### src/rtl/uart_loader_pkg.sv
// Shared types and constants for the UART program loader.
// Checksum byte support is enabled by defining UART_PROGRAM_LOADER_CHECKSUM_EN.
package uart_loader_pkg;

  typedef enum logic [2:0] {
    S_SEND_READY,
    S_SIZE,
    S_PROG,
    S_CKSUM,
    S_SEND_REQ,
    S_DONE,
    S_ERROR
  } loader_state_t;

  localparam logic [7:0] READY_BYTE_DEF     = 8'h99;
  localparam logic [7:0] STDIN_REQ_BYTE_DEF = 8'hAA;
  localparam int         SIZE_BYTES         = 4;
  localparam int         WORD_BYTES         = 4;

endpackage

### src/rtl/uart_tx_sequencer.sv
// Turns a held one-byte send request into a single tx_start pulse.
// tx_start doubles as the guard flag, covering the cycle before tx_busy rises.
module uart_tx_sequencer (
  input  logic       clk,
  input  logic       reset,
  input  logic       send_req,
  input  logic [7:0] send_byte,
  input  logic       tx_busy,
  output logic       send_ack,
  output logic       tx_start,
  output logic [7:0] tx_sdata
);

  logic fire;

  assign fire     = send_req & ~tx_busy & ~tx_start & ~reset;
  assign send_ack = fire;

  // tx_sdata only changes on a new start, which requires tx_busy low.
  always_ff @(posedge clk) begin
    if (reset) begin
      tx_start <= 1'b0;
      tx_sdata <= 8'h00;
    end else begin
      tx_start <= fire;
      if (fire) tx_sdata <= send_byte;
    end
  end

endmodule

### src/rtl/uart_program_loader.sv
// Boot loader: announces readiness, receives a LE size and program words into imem, then requests stdin.
// Optional trailing XOR checksum byte when UART_PROGRAM_LOADER_CHECKSUM_EN is defined.
module uart_program_loader
  import uart_loader_pkg::*;
#(
  parameter int         IMEM_ADDR_WIDTH = 14,
  parameter logic [7:0] READY_BYTE      = READY_BYTE_DEF,
  parameter logic [7:0] STDIN_REQ_BYTE  = STDIN_REQ_BYTE_DEF
) (
  input  logic                       clk,
  input  logic                       reset,
  input  logic [7:0]                 rx_rdata,
  input  logic                       rx_rdata_ready,
  input  logic                       rx_ferr,
  output logic [7:0]                 tx_sdata,
  output logic                       tx_start,
  input  logic                       tx_busy,
  output logic                       imem_we,
  output logic [IMEM_ADDR_WIDTH-1:0] imem_addr,
  output logic [31:0]                imem_wdata,
  output logic                       load_done,
  output logic                       load_error
);

  localparam int          AW        = IMEM_ADDR_WIDTH;
  localparam logic [32:0] MAX_BYTES = 33'(WORD_BYTES) << AW;

  loader_state_t state, state_nxt;
  logic [31:0]   size_q, size_nxt;
  logic [31:0]   word_q, word_nxt;
  logic [1:0]    byte_cnt;
  logic [AW:0]   word_idx, word_idx_inc, num_words;
  logic          rx_ok, rx_bad, last_byte, last_word, size_bad;
  logic          send_req, send_ack;
  logic [7:0]    send_byte;

  assign rx_ok        = rx_rdata_ready & ~rx_ferr;
  assign rx_bad       = rx_rdata_ready & rx_ferr;
  assign size_nxt     = {rx_rdata, size_q[31:8]};
  assign word_nxt     = {rx_rdata, word_q[31:8]};
  assign last_byte    = (byte_cnt == 2'(SIZE_BYTES - 1));
  assign word_idx_inc = word_idx + {{AW{1'b0}}, 1'b1};
  assign last_word    = (word_idx_inc == num_words);
  assign size_bad     = (size_nxt[1:0] != 2'b00) || ({1'b0, size_nxt} > MAX_BYTES);

`ifdef UART_PROGRAM_LOADER_CHECKSUM_EN
  logic [7:0] cksum_q;

  always_ff @(posedge clk) begin
    if (reset)                          cksum_q <= 8'h00;
    else if (state == S_PROG && rx_ok)  cksum_q <= cksum_q ^ rx_rdata;
  end
`endif

  always_comb begin
    state_nxt = state;
    send_req  = 1'b0;
    send_byte = READY_BYTE;
    case (state)
      S_SEND_READY: begin
        send_req = 1'b1;
        if (send_ack) state_nxt = S_SIZE;
      end
      S_SIZE: begin
        if (rx_bad)                       state_nxt = S_ERROR;
        else if (rx_ok && last_byte) begin
          if (size_bad)                   state_nxt = S_ERROR;
          else if (size_nxt == 32'd0)     state_nxt = S_SEND_REQ;
          else                            state_nxt = S_PROG;
        end
      end
      S_PROG: begin
        if (rx_bad)                                  state_nxt = S_ERROR;
`ifdef UART_PROGRAM_LOADER_CHECKSUM_EN
        else if (rx_ok && last_byte && last_word)    state_nxt = S_CKSUM;
`else
        else if (rx_ok && last_byte && last_word)    state_nxt = S_SEND_REQ;
`endif
      end
      S_CKSUM: begin
`ifdef UART_PROGRAM_LOADER_CHECKSUM_EN
        if (rx_bad)     state_nxt = S_ERROR;
        else if (rx_ok) state_nxt = (rx_rdata == cksum_q) ? S_SEND_REQ : S_ERROR;
`else
        state_nxt = S_ERROR;
`endif
      end
      S_SEND_REQ: begin
        send_req  = 1'b1;
        send_byte = STDIN_REQ_BYTE;
        if (send_ack) state_nxt = S_DONE;
      end
      S_DONE:  state_nxt = S_DONE;
      S_ERROR: state_nxt = S_ERROR;
      default: state_nxt = S_ERROR;
    endcase
  end

  always_ff @(posedge clk) begin
    if (reset) begin
      state      <= S_SEND_READY;
      size_q     <= 32'd0;
      word_q     <= 32'd0;
      byte_cnt   <= 2'd0;
      word_idx   <= '0;
      num_words  <= '0;
      imem_we    <= 1'b0;
      imem_addr  <= '0;
      imem_wdata <= 32'd0;
      load_done  <= 1'b0;
      load_error <= 1'b0;
    end else begin
      state      <= state_nxt;
      imem_we    <= 1'b0;
      load_done  <= (state_nxt == S_DONE);
      load_error <= (state_nxt == S_ERROR);
      if (state == S_SIZE && rx_ok) begin
        size_q   <= size_nxt;
        byte_cnt <= byte_cnt + 2'd1;
        if (last_byte) num_words <= size_nxt[AW+2:2];
      end
      // byte_cnt wraps to 0 after the size field, so word assembly starts aligned.
      if (state == S_PROG && rx_ok) begin
        word_q   <= word_nxt;
        byte_cnt <= byte_cnt + 2'd1;
        if (last_byte) begin
          imem_we    <= 1'b1;
          imem_addr  <= word_idx[AW-1:0];
          imem_wdata <= word_nxt;
          word_idx   <= word_idx_inc;
        end
      end
    end
  end

  uart_tx_sequencer u_tx_seq (
    .clk       (clk),
    .reset     (reset),
    .send_req  (send_req),
    .send_byte (send_byte),
    .tx_busy   (tx_busy),
    .send_ack  (send_ack),
    .tx_start  (tx_start),
    .tx_sdata  (tx_sdata)
  );

endmodule

### config.mk
export PLATFORM = asap7
export DESIGN_NAME = uart_program_loader
export DESIGN_NICKNAME = d
export VERILOG_FILES = /design/src/rtl/uart_loader_pkg.sv /design/src/rtl/uart_tx_sequencer.sv /design/src/rtl/uart_program_loader.sv
export SDC_FILE = /design/constraint.sdc
export NUM_CORES = 1
export LEC_CHECK = 0
export BUFFER_PORTS_ARGS = -buffer_cell BUFx3_ASAP7_75t_R
export CORE_ASPECT_RATIO = 0.9
export CORE_MARGIN = 1
export CORE_UTILIZATION = 55
export CORNER = WC
export DETAILED_ROUTE_END_ITERATION = 16
export PLACE_DENSITY = 0.8
export SKIP_LAST_GASP = 1
export SLEW_MARGIN = 20
export SYNTH_ARGS = -nofsm -noshare
export SYNTH_HDL_FRONTEND = slang
export SYNTH_SLANG_ARGS = --single-unit
export TNS_END_PERCENT = 1
### constraint.sdc
# times in ps, capacitances in fF
create_clock -name clk -period 1130 [get_ports clk]
set_input_delay 113 -clock clk [delete_from_list [all_inputs] [get_ports clk]]
set_output_delay 113 -clock clk [all_outputs]
set_load 2 [all_outputs]
==> metrics, run 1 <==
status completed; leading area contributor after synthesis DFFHQNx1; Relative slew margins 0.262; final net count between 700 and 800; Global Route Usage Sum 0.0827; FF-to-FF End word_idx[9]; DR iter-0 viols 216; M2 wire length between 600 and 700 um; post-CTS resize count 0; Worst VDD drop 0.000801 V; clk buf depth 2; first-pass GRT wire length 2.49 mm; Crit Path Max Fanout 18; RSZ-0062 raised after global routing false; ys async rst share 0; synthesized instance count slightly below 800; P_leak 1.42 uW; most frequent cells in the layout 136 x DFFHQNx1, 111 x NAND2x1, 110 x OA211x2; WL M4 approximately 170 um; Clock Skews around 8.5 ps; Routed Antenna Nets 0; CTS clk-pin slew, worst paths between 20 and 25 ps; Primary FF master, synth DFFHQNx1; Hold Vio Cnt, Final 0; H-tree depth 4; Initial Util 0.556; Startpoint Class register; dpl cells slightly below 800; io pins 71; TNS Setup 0 ps; post-synthesis compound-gate area fraction 0.183; pin count of the biggest net entering global routing between 70 and 80; Avg Cell Area, Syn about 0.12 um^2; Slew Viols, Final 0; vias after detailed routing about 5800; post-synthesis xor/xnor area fraction 0.0370; flop and latch count out of synthesis around 140; critical path startpoint state[1]; Synth-to-Final Area Change 2.51%; DPL Wire Length ~1.1 mm; sequential fraction of the synthesis area 0.414; CTS Hold Bufs 0; die width between 15 and 20 um; final setup vio count 0; slowest CP cell AND3x1; routability cong. 0.577; Routed WL 1.54 mm; CP cell instances INVx1 -> AND3x1 -> NAND2x1 -> BUFx2 -> OR4x1 -> XOR2x2 -> AND2x2; crit path DAT around 750 ps; worst path bufs/invs 2; largest family of logic cells by synthesized area simple AND/OR/NAND/NOR gates; Top delay family on crit path simple AND/OR/NAND/NOR gates; Cell variety after synth 32; post-synthesis adder-cell area fraction 0; number of global-route vias before repair approximately 5200; Tmin final approximately 650 ps; R2R Setup Slk 482 ps; CTS tree done; Routed WL per cell ~1.9 um; # clock sinks approximately 140; RR Startpoint state[1]; simple-gate share of the synthesized area 0.196; Synth top area share 0.414; core box area between 150 and 200 um^2; Fmax around 1500 MHz; die area 231 um^2; Die H between 10 and 15 um; worst skew pair latency around 120 ps; Setup crit end word_idx[9]; # DRC 0; worst path required time 1230 ps; most common cell after layout, fill and taps aside DFFHQNx1; Setup crit end kind register; n_diodes 0; Ys Warns 1; M3 wire length ~700 um; grt total ovfl 0; TritonCTS buffer count 17; Post-Syn Area roughly 96 um^2; Max Cap Viol 0; Cell Rows 46; Worst Tran Pin Value ~240 ps; Crit Path Category reg2reg; reg2reg path depth 7; Root Buffer BUFx4; Crit path largest cell delay around 130 ps; share of cells above drive strength 1 0.370; Pwr per Cell Area 2440 mW/mm^2; Post-CTS Setup Inserts 0; period utilization 0.574; number of port buffers just under 70; Vias/cell a little over 7; 1st-pass router iterations 4; Hold WC Path Type in2reg; Worst path depth 7; non-filler cells in the finished layout 813; Synth area leaders DFFHQNx1 41%, OA211x2 13%, BUFx2 12%
final cells by class:
class	count	area, um^2
Tap cell	92	2.68
Clock buffer	28	4.69
Inverter	94	4.14
Fill cell	805	74.2
Clock inverter	4	0.350
Tie cell	2	0.0875
Timing Repair Buffer	76	6.75
Multi-Input combinational cell	381	39.8
Sequential cell	136	39.7
report_power, final:
part | switching [uW] | internal [uW]
clock network | 42.1 | 65.9
registers | 1.67 | 116
logic | 6.98 | 5.72
synth_stat cells (all sizes together), types with 4 or more instances:
cell type	instances
OAI21	8
DFFHQN	136
NOR2	11
OA21	7
NOR3	4
OA211	110
XOR2	4
INV	94
NAND2	111
BUF	162
AOI21	6
OR4	12
AND4	15
XNOR2	18
OR2	7
AO21	20
AND3	15
OR5	4
OR3	16
AND2	8
worst min-delay path by stage:
stage | start | end | slack [ps] | cells past startpoint
6_report | reset | imem_addr[0] | 31 | 2
5_1_grt | reset | imem_addr[0] | 26 | 2
4_1_cts | reset | imem_addr[0] | 28 | 2
3_5_place_dp | u_tx_seq.tx_sdata[3] | u_tx_seq.tx_sdata[3] | 104 | 2
3_3_place_gp | u_tx_seq.tx_sdata[3] | u_tx_seq.tx_sdata[3] | 102 | 2
2_1_floorplan | imem_addr[0] | imem_addr[0] | 94 | 2
through the flow:
stage	power, uW	util	worst slack, ps	hold slack, ps	cell area [um^2]
global placement	135	0.538	434	102	92.8
floorplan	134	-	640	94.5	95.8
global route	244	0.570	464	26.2	98.2
finish	239	0.570	482	30.6	98.2
CTS	240	0.568	446	28.2	97.8
detailed placement	135	0.538	420	104	92.8
sequential cells by signal, indices dropped and copies added (netlist names):
register	cells
num_words	15
load_done	1
state	3
u_tx_seq.tx_sdata	3
byte_cnt	2
u_tx_seq.tx_start	1
word_idx	15
load_error	1
word_q	24
imem_wdata	32
imem_we	1
size_q	24
imem_addr	14
layer usage:
layer / global-route usage / part of all wire
M7: 0 / 0
M6: 0 / 0
M5: 0.0196 / 0.020
M4: 0.0327 / 0.11
M3: 0.149 / 0.46
M2: 0.205 / 0.41
logic make-up (layout without fill, tap and decap cells):
group | count (synthesis) | count (layout)
buffers and inverters | 256 | 202
other | 1 | 2
and+or+nand+nor | 204 | 204
DFF | 136 | 136
AOI/OAI and AO/OA | 155 | 155
xor gates and xnor gates | 22 | 22
Note: power is estimated with default switching activity, not from simulation.
==> run 2, diff against run 1 <==
--- a/config.mk
+++ b/config.mk
@@ -5,13 +5,14 @@
 export SDC_FILE = /design/constraint.sdc
 export NUM_CORES = 1
 export LEC_CHECK = 0
+export ABC_AREA = 1
 export BUFFER_PORTS_ARGS = -buffer_cell BUFx3_ASAP7_75t_R
 export CORE_ASPECT_RATIO = 0.9
 export CORE_MARGIN = 1
-export CORE_UTILIZATION = 55
+export CORE_UTILIZATION = 54
 export CORNER = WC
 export DETAILED_ROUTE_END_ITERATION = 16
-export PLACE_DENSITY = 0.8
+export PLACE_DENSITY = 0.82
 export SKIP_LAST_GASP = 1
 export SLEW_MARGIN = 20
 export SYNTH_ARGS = -nofsm -noshare
==> constraint.sdc (replaced) <==
# times in ps, capacitances in fF
create_clock -name clk -period 590 [get_ports clk]
set_input_delay 59 -clock clk [delete_from_list [all_inputs] [get_ports clk]]
set_output_delay 59 -clock clk [all_outputs]
set_load 2 [all_outputs]
==> run 2 against run 1 <==
  * Largest cell class is now sequential cells
  * Total power increased by 110%
  * Synthesized area decreased by 5.6%
  * Clock-buffer cell count increased by 3
  * Setup slack got worse by 440 ps
  * Via count increased by 3.1%
  * Critical endpoint is now load_error
  * Critical path type unchanged
==> metrics, run 2 <==
Worst Hold Depth 3; Post-CTS Setup Inserts 0; number of flip-flops in the largest register 32; share of cells above drive strength 1 0.328; Clock Skews just over 8 ps; Synth top area share 0.439; Hold EP word_q[25]; Vias/cell approximately 6.9; final setup vio count 0; pin count of the biggest net entering global routing 60; DPL Wire Length roughly 1.1 mm; Global Route Usage Sum 0.0874; # clock sinks 136; TritonCTS buffer count 17; ys async rst share 0; CTS tree done; Clk pwr share 0.486; routability cong. about 0.54; Reg with most FFs imem_wdata; P_leak about 1.4 uW; Routed WL per cell 1.83 um; status completed; Synth area leaders DFFHQNx1 44%, OA21x2 8.0%, AO22x1 7.0%; vias after detailed routing slightly below 6000; Hold Vio Cnt, Final 0; Largest regs imem_wdata: 32 flops, size_q: 24 flops, word_q: 24 flops; Setup crit end kind register; Avg Cell Area, Syn roughly 0.13 um^2; Routed Antenna Nets 0; worst skew pair latency around 120 ps; Cell Rows 45; first-pass GRT wire length approximately 2.6 mm; RSZ-0062 raised after global routing false; number of global-route vias before repair around 5400; RR Startpoint word_idx[2]; Net Sw Frac 0.199; Routed WL between 1.5 and 2 mm; CTS clk-pin slew, worst paths 21 ps; Synth-to-Final Area Change 12.8%; R2R Setup Slk between 30 and 40 ps; reg2reg path depth 12; Setup WS pre-CTS 41.7 ps; Primary FF master, synth DFFHQNx1; n_diodes 0; most common cell after layout, fill and taps aside DFFHQNx1; Crit Path Category reg2reg; Pwr per Cell Area a little under 5000 mW/mm^2; io pins just over 70; Root Buffer BUFx4; synthesized instance count ~700; Die H 14.3 um; Worst VDD drop between 0.0015 and 0.002 V; Pint 392 uW; TNS Setup 0 ps; 1st-pass router iterations 4; crit path DAT ~650 ps; post-CTS resize count 0; Setup WS post-layout 38.7 ps; Worst Tran Pin Value between 200 and 250 ps; Slew Viols, Final 0; FF-to-FF End load_error; Hold WC Path Type in2reg; Post-Syn Area 90.4 um^2; Fmax 1810 MHz; final net count 769; Top cell by count, worst path NOR2x1; sequential fraction of the synthesis area 0.439; Tmin final approximately 550 ps; flop and latch count out of synthesis between 100 and 150; Initial Util 0.547; die area between 200 and 250 um^2; core box area around 170 um^2; hold wc startpoint rx_rdata[1]; CP cell instances NOR2x1 -> NAND2x2 -> NOR2x2 -> AOI21x1 -> NOR3x1 -> OAI21x1 -> NOR2x1 -> NAND2x1 -> NOR2x1 -> AOI21x1 -> OAI21x1 -> NOR2x1; worst path required time roughly 690 ps; most frequent cells in the layout 136 x DFFHQNx1, 134 x INVx1, 71 x OA21x2; Post-synth top cells 136 x DFFHQNx1, 136 x INVx1, 71 x OA21x2; period utilization 0.934; Max Cap Viol 0; CTS Hold Bufs 17; Ys Warns 1; H-tree depth 4; Crit Path Max Fanout 8; Crit path largest cell delay about 100 ps; # DRC 0; Startpoint Class register; DR iter-0 viols approximately 170; grt total ovfl 0; number of port buffers 68; Cell variety after synth 32; Relative slew margins 0.319; P_sw 97.8 uW; leading area contributor after synthesis DFFHQNx1; slowest CP cell DFFHQNx1; clk buf depth 2; Flop pwr share 0.456; Gate power share 0.058; die width between 15 and 20 um
[run 2: changes by cell type in the layout (fill, tap and decap cells not counted), moves of 8 or more]
cell and delta:
AO22x1 +48, AO32x1 +9, AOI21x1 +25, BUFx2 +27, INVx1 +41, NAND2x1 -58, NAND3x1 +8, NOR2x1 +17
OA211x2 -86, OA21x2 +64, OAI21x1 +11, OR3x1 -14, XNOR2x2 -14
[run 2: critical path, delay by kind of cell (launching register included)]
kind | cells | cell delay (ps)
and+or+nand+nor | 8 | 308
AOI/OAI and AO/OA | 4 | 114
DFF | 1 | 103
[run 2: cell type report]
class | count | area [um^2]
well taps | 90 | 2.62
clock inverters | 1 | 0.102
tie cells | 2 | 0.0875
repair buffers | 103 | 8.53
clock buffers | 31 | 5.82
fillers | 799 | 63.3
multi-input cells | 359 | 39.2
flip-flops and latches | 136 | 39.7
inverters | 137 | 6.04
[run 2: worst max-delay path by stage]
stage,endpoint,from,cells after the start
6_report,load_error,word_idx[2],12
5_1_grt,load_error,word_idx[2],12
4_1_cts,load_error,word_idx[2],12
3_5_place_dp,state[1],word_idx[2],12
3_3_place_gp,load_error,word_idx[2],11
2_1_floorplan,load_error,word_idx[1],11
[run 2: power by group through the flow]
stage               registers, uW  clock network [uW]  logic, uW
CTS                           224                 239       27.9
detailed placement            231                   0       26.2
finish                        224                 239       28.5
floorplan                     230                   0       22.4
global placement              231                   0       26.0
global route                  224                 247       29.9
[run 2: routing by layer]
layer	GRT usage	wire [um]	part of all wire
M7	0	0	0
M6	0	0	0
M3	0.157	725	0.46
M4	0.0323	150	0.095
M2	0.217	665	0.42
M5	0.0235	35	0.022
[run 2: metrics by stage]
stage          hold slack, ps  utilization  std cells  area [um^2]  power [uW]
6_report                 5.98        0.617        859          102         491
5_1_grt                 0.597        0.617        859          102         501
4_1_cts                 0.291        0.614        853          102         491
3_5_place_dp             81.5        0.571        804         94.4         257
3_3_place_gp             80.2        0.571        804         94.4         257
2_1_floorplan            72.2            -        707         90.5         252
[run 2: cell families (layout without fill, tap and decap cells)]
logic type	count (synthesis)	after routing	synth area share
AO/OA/AOI/OAI	218	218	0.273
other	1	2	0.000484
buffers and inverters	210	272	0.128
XOR/XNOR	7	7	0.0127
AND/OR/NAND/NOR	134	134	0.148
flip-flops	136	136	0.439
==> run 3, diff against run 2 <==
--- a/config.mk
+++ b/config.mk
@@ -5,14 +5,13 @@
 export SDC_FILE = /design/constraint.sdc
 export NUM_CORES = 1
 export LEC_CHECK = 0
-export ABC_AREA = 1
 export BUFFER_PORTS_ARGS = -buffer_cell BUFx3_ASAP7_75t_R
 export CORE_ASPECT_RATIO = 0.9
 export CORE_MARGIN = 1
 export CORE_UTILIZATION = 54
 export CORNER = WC
 export DETAILED_ROUTE_END_ITERATION = 16
-export PLACE_DENSITY = 0.82
+export PLACE_DENSITY = 0.81
 export SKIP_LAST_GASP = 1
 export SLEW_MARGIN = 20
 export SYNTH_ARGS = -nofsm -noshare
==> run 3 against run 2 <==
  * Clock power decreased by 3%
  * Cell count decreased by 2.8%
  * Worst hold slack improved by 1.6 ps
  * Global-route usage decreased by 0.27 points
  * Register-to-register slack improved by 33 ps
  * Sequential share of layout area increased by 0.56 points
==> metrics, run 3 (same netlist as run 1, synthesis figures left out) <==
status completed; worst skew pair latency 124 ps; vias after detailed routing just under 6000; P_sw slightly below 100 uW; most common cell after layout, fill and taps aside DFFHQNx1; Worst Tran Pin Value around 200 ps; M2 wire length around 660 um; Flop pwr share 0.464; most frequent cells in the layout 136 x DFFHQNx1, 111 x NAND2x1, 110 x OA211x2; Root Buffer BUFx4; Reg with most FFs imem_wdata; die area approximately 230 um^2; CTS tree done; n_diodes 0; Setup crit end kind register; TritonCTS buffer count 17; Net Sw Frac 0.203; Worst VDD drop around 0.0017 V; Initial Util 0.551; # clock sinks around 140; dpl cells between 700 and 800; routability cong. 0.552; Hold WS around 7.6 ps; TNS Setup 0 ps; Routed Antenna Nets 0; Pwr per Cell Area a little under 5000 mW/mm^2; Crit Path Max Fanout 15; pin count of the biggest net entering global routing 83; period utilization 0.878; Slew Viols, Final 0; Cell Rows 46; die width between 15 and 20 um; share of cells above drive strength 1 0.389; Largest regs imem_wdata: 32 flops, size_q: 24 flops, word_q: 24 flops; Hold Vio Cnt, Final 0; Fmax between 1500 and 2000 MHz; number of global-route vias before repair around 5400; core box area 174 um^2; DR iter-0 viols approximately 220; DPL Wire Length 1.14 mm; worst path required time ~700 ps; sequential cell area about 40 um^2; Startpoint Class register; Clock Skews roughly 7.6 ps; number of flip-flops in the largest register 32; clk buf depth 2; io pins 71; # DRC 0; Gate power share 0.055; WL M4 about 160 um; RSZ-0062 raised after global routing false; first-pass GRT wire length roughly 2.6 mm; number of port buffers slightly below 70; final core utilization 0.579; CTS clk-pin slew, worst paths roughly 22 ps; Relative slew margins 0.369; H-tree depth 4; crit path DAT 615 ps; Routed WL ~1.6 mm; 1st-pass router iterations 4; Max Cap Viol 0; Global Route Usage Sum 0.0847; Vias/cell between 7 and 8; Die H roughly 15 um; Multi-input gate area approximately 40 um^2; P_leak 1.47 uW; grt total ovfl 0; non-filler cells in the finished layout 835; Tmin final slightly above 500 ps; Pint 385 uW; M3 wire length ~750 um; Synth-to-Final Area Change 5.04%; Routed WL per cell 1.92 um; Fillers between 800 and 900; Hold WC Path Type in2reg; final setup vio count 0; Crit Path Category reg2reg; Clk pwr share 0.481; final net count between 700 and 800
==> run 3: cell types whose count changed in the layout (fill, tap and decap cells not counted), moves of 14 or more <==
cell	previous run	this run
OA21x2	71	7
NAND2x1	53	111
XNOR2x2	3	17
AOI21x1	31	6
NOR2x1	28	11
OR3x1	2	16
OA211x2	24	110
INVx1	134	93
AO22x1	48	0
==> run 3: path summary, 6_finish.rpt <==
kind                        to         start  slack, ps  depth (start not counted)
max                 load_error   word_idx[2]         72                          7
min          u_tx_seq.tx_start       tx_busy          8                          3
max reg2reg         load_error   word_idx[2]         72                          7
min reg2reg       imem_addr[0]  imem_addr[0]        100                          2
==> run 3: per-layer routing <==
| metal | track usage | vias up | share of wire |
|---|---|---|---|
| M1 | - | 2360 | - |
| M2 | 0.203 | 3185 | 0.41 |
| M3 | 0.159 | 299 | 0.47 |
| M4 | 0.0319 | 44 | 0.099 |
| M5 | 0.0194 | 0 | 0.019 |
| M6 | 0 | 0 | 0 |
| M7 | 0 | - | 0 |
==> run 3: what timing repair did <==
item,4_1_cts,5_1_grt
setup buffers,0,0
hold endpoints to repair,27,0
hold buffers,11,0
resized for setup,0,0
==> run 3: power groups by stage <==
stage / Combinational [uW] / Sequential [uW] / Clock [uW]
floorplan: 23.9 / 231 / 0
global placement: 25.2 / 232 / 0
detailed placement: 25.5 / 232 / 0
CTS: 26.7 / 225 / 235
global route: 28.2 / 225 / 242
finish: 26.7 / 225 / 233
==> run 3: stage by stage <==
step | power (uW) | worst slack, ps | area [um^2]
final | 485 | 71.7 | 101
after global routing | 495 | 52.7 | 101
after CTS | 486 | 76.1 | 101
after detailed placement | 257 | 84.4 | 94.1
after global placement | 257 | 92.1 | 94.1
after floorplan | 255 | 100 | 95.8
==> run 3: cell type report <==
class / instances / area share
Clock buffer: 29 / 0.0554
Clock inverter: 2 / 0.00145
Inverter: 94 / 0.0412
Multi-Input combinational cell: 381 / 0.396
Sequential cell: 136 / 0.394
Tap cell: 92 / 0.0267
Tie cell: 2 / 0.000870
Timing Repair Buffer: 99 / 0.0845
==> run 3: worst max-delay path, cell delays in order (launching register included) <==
cell      delay (ps)
DFFHQNx1          81
OR4x2            114
OR4x2             95
XNOR2x1           25
AND5x1            70
AND4x2            57
AOI21x1           22
AOI211x1          24
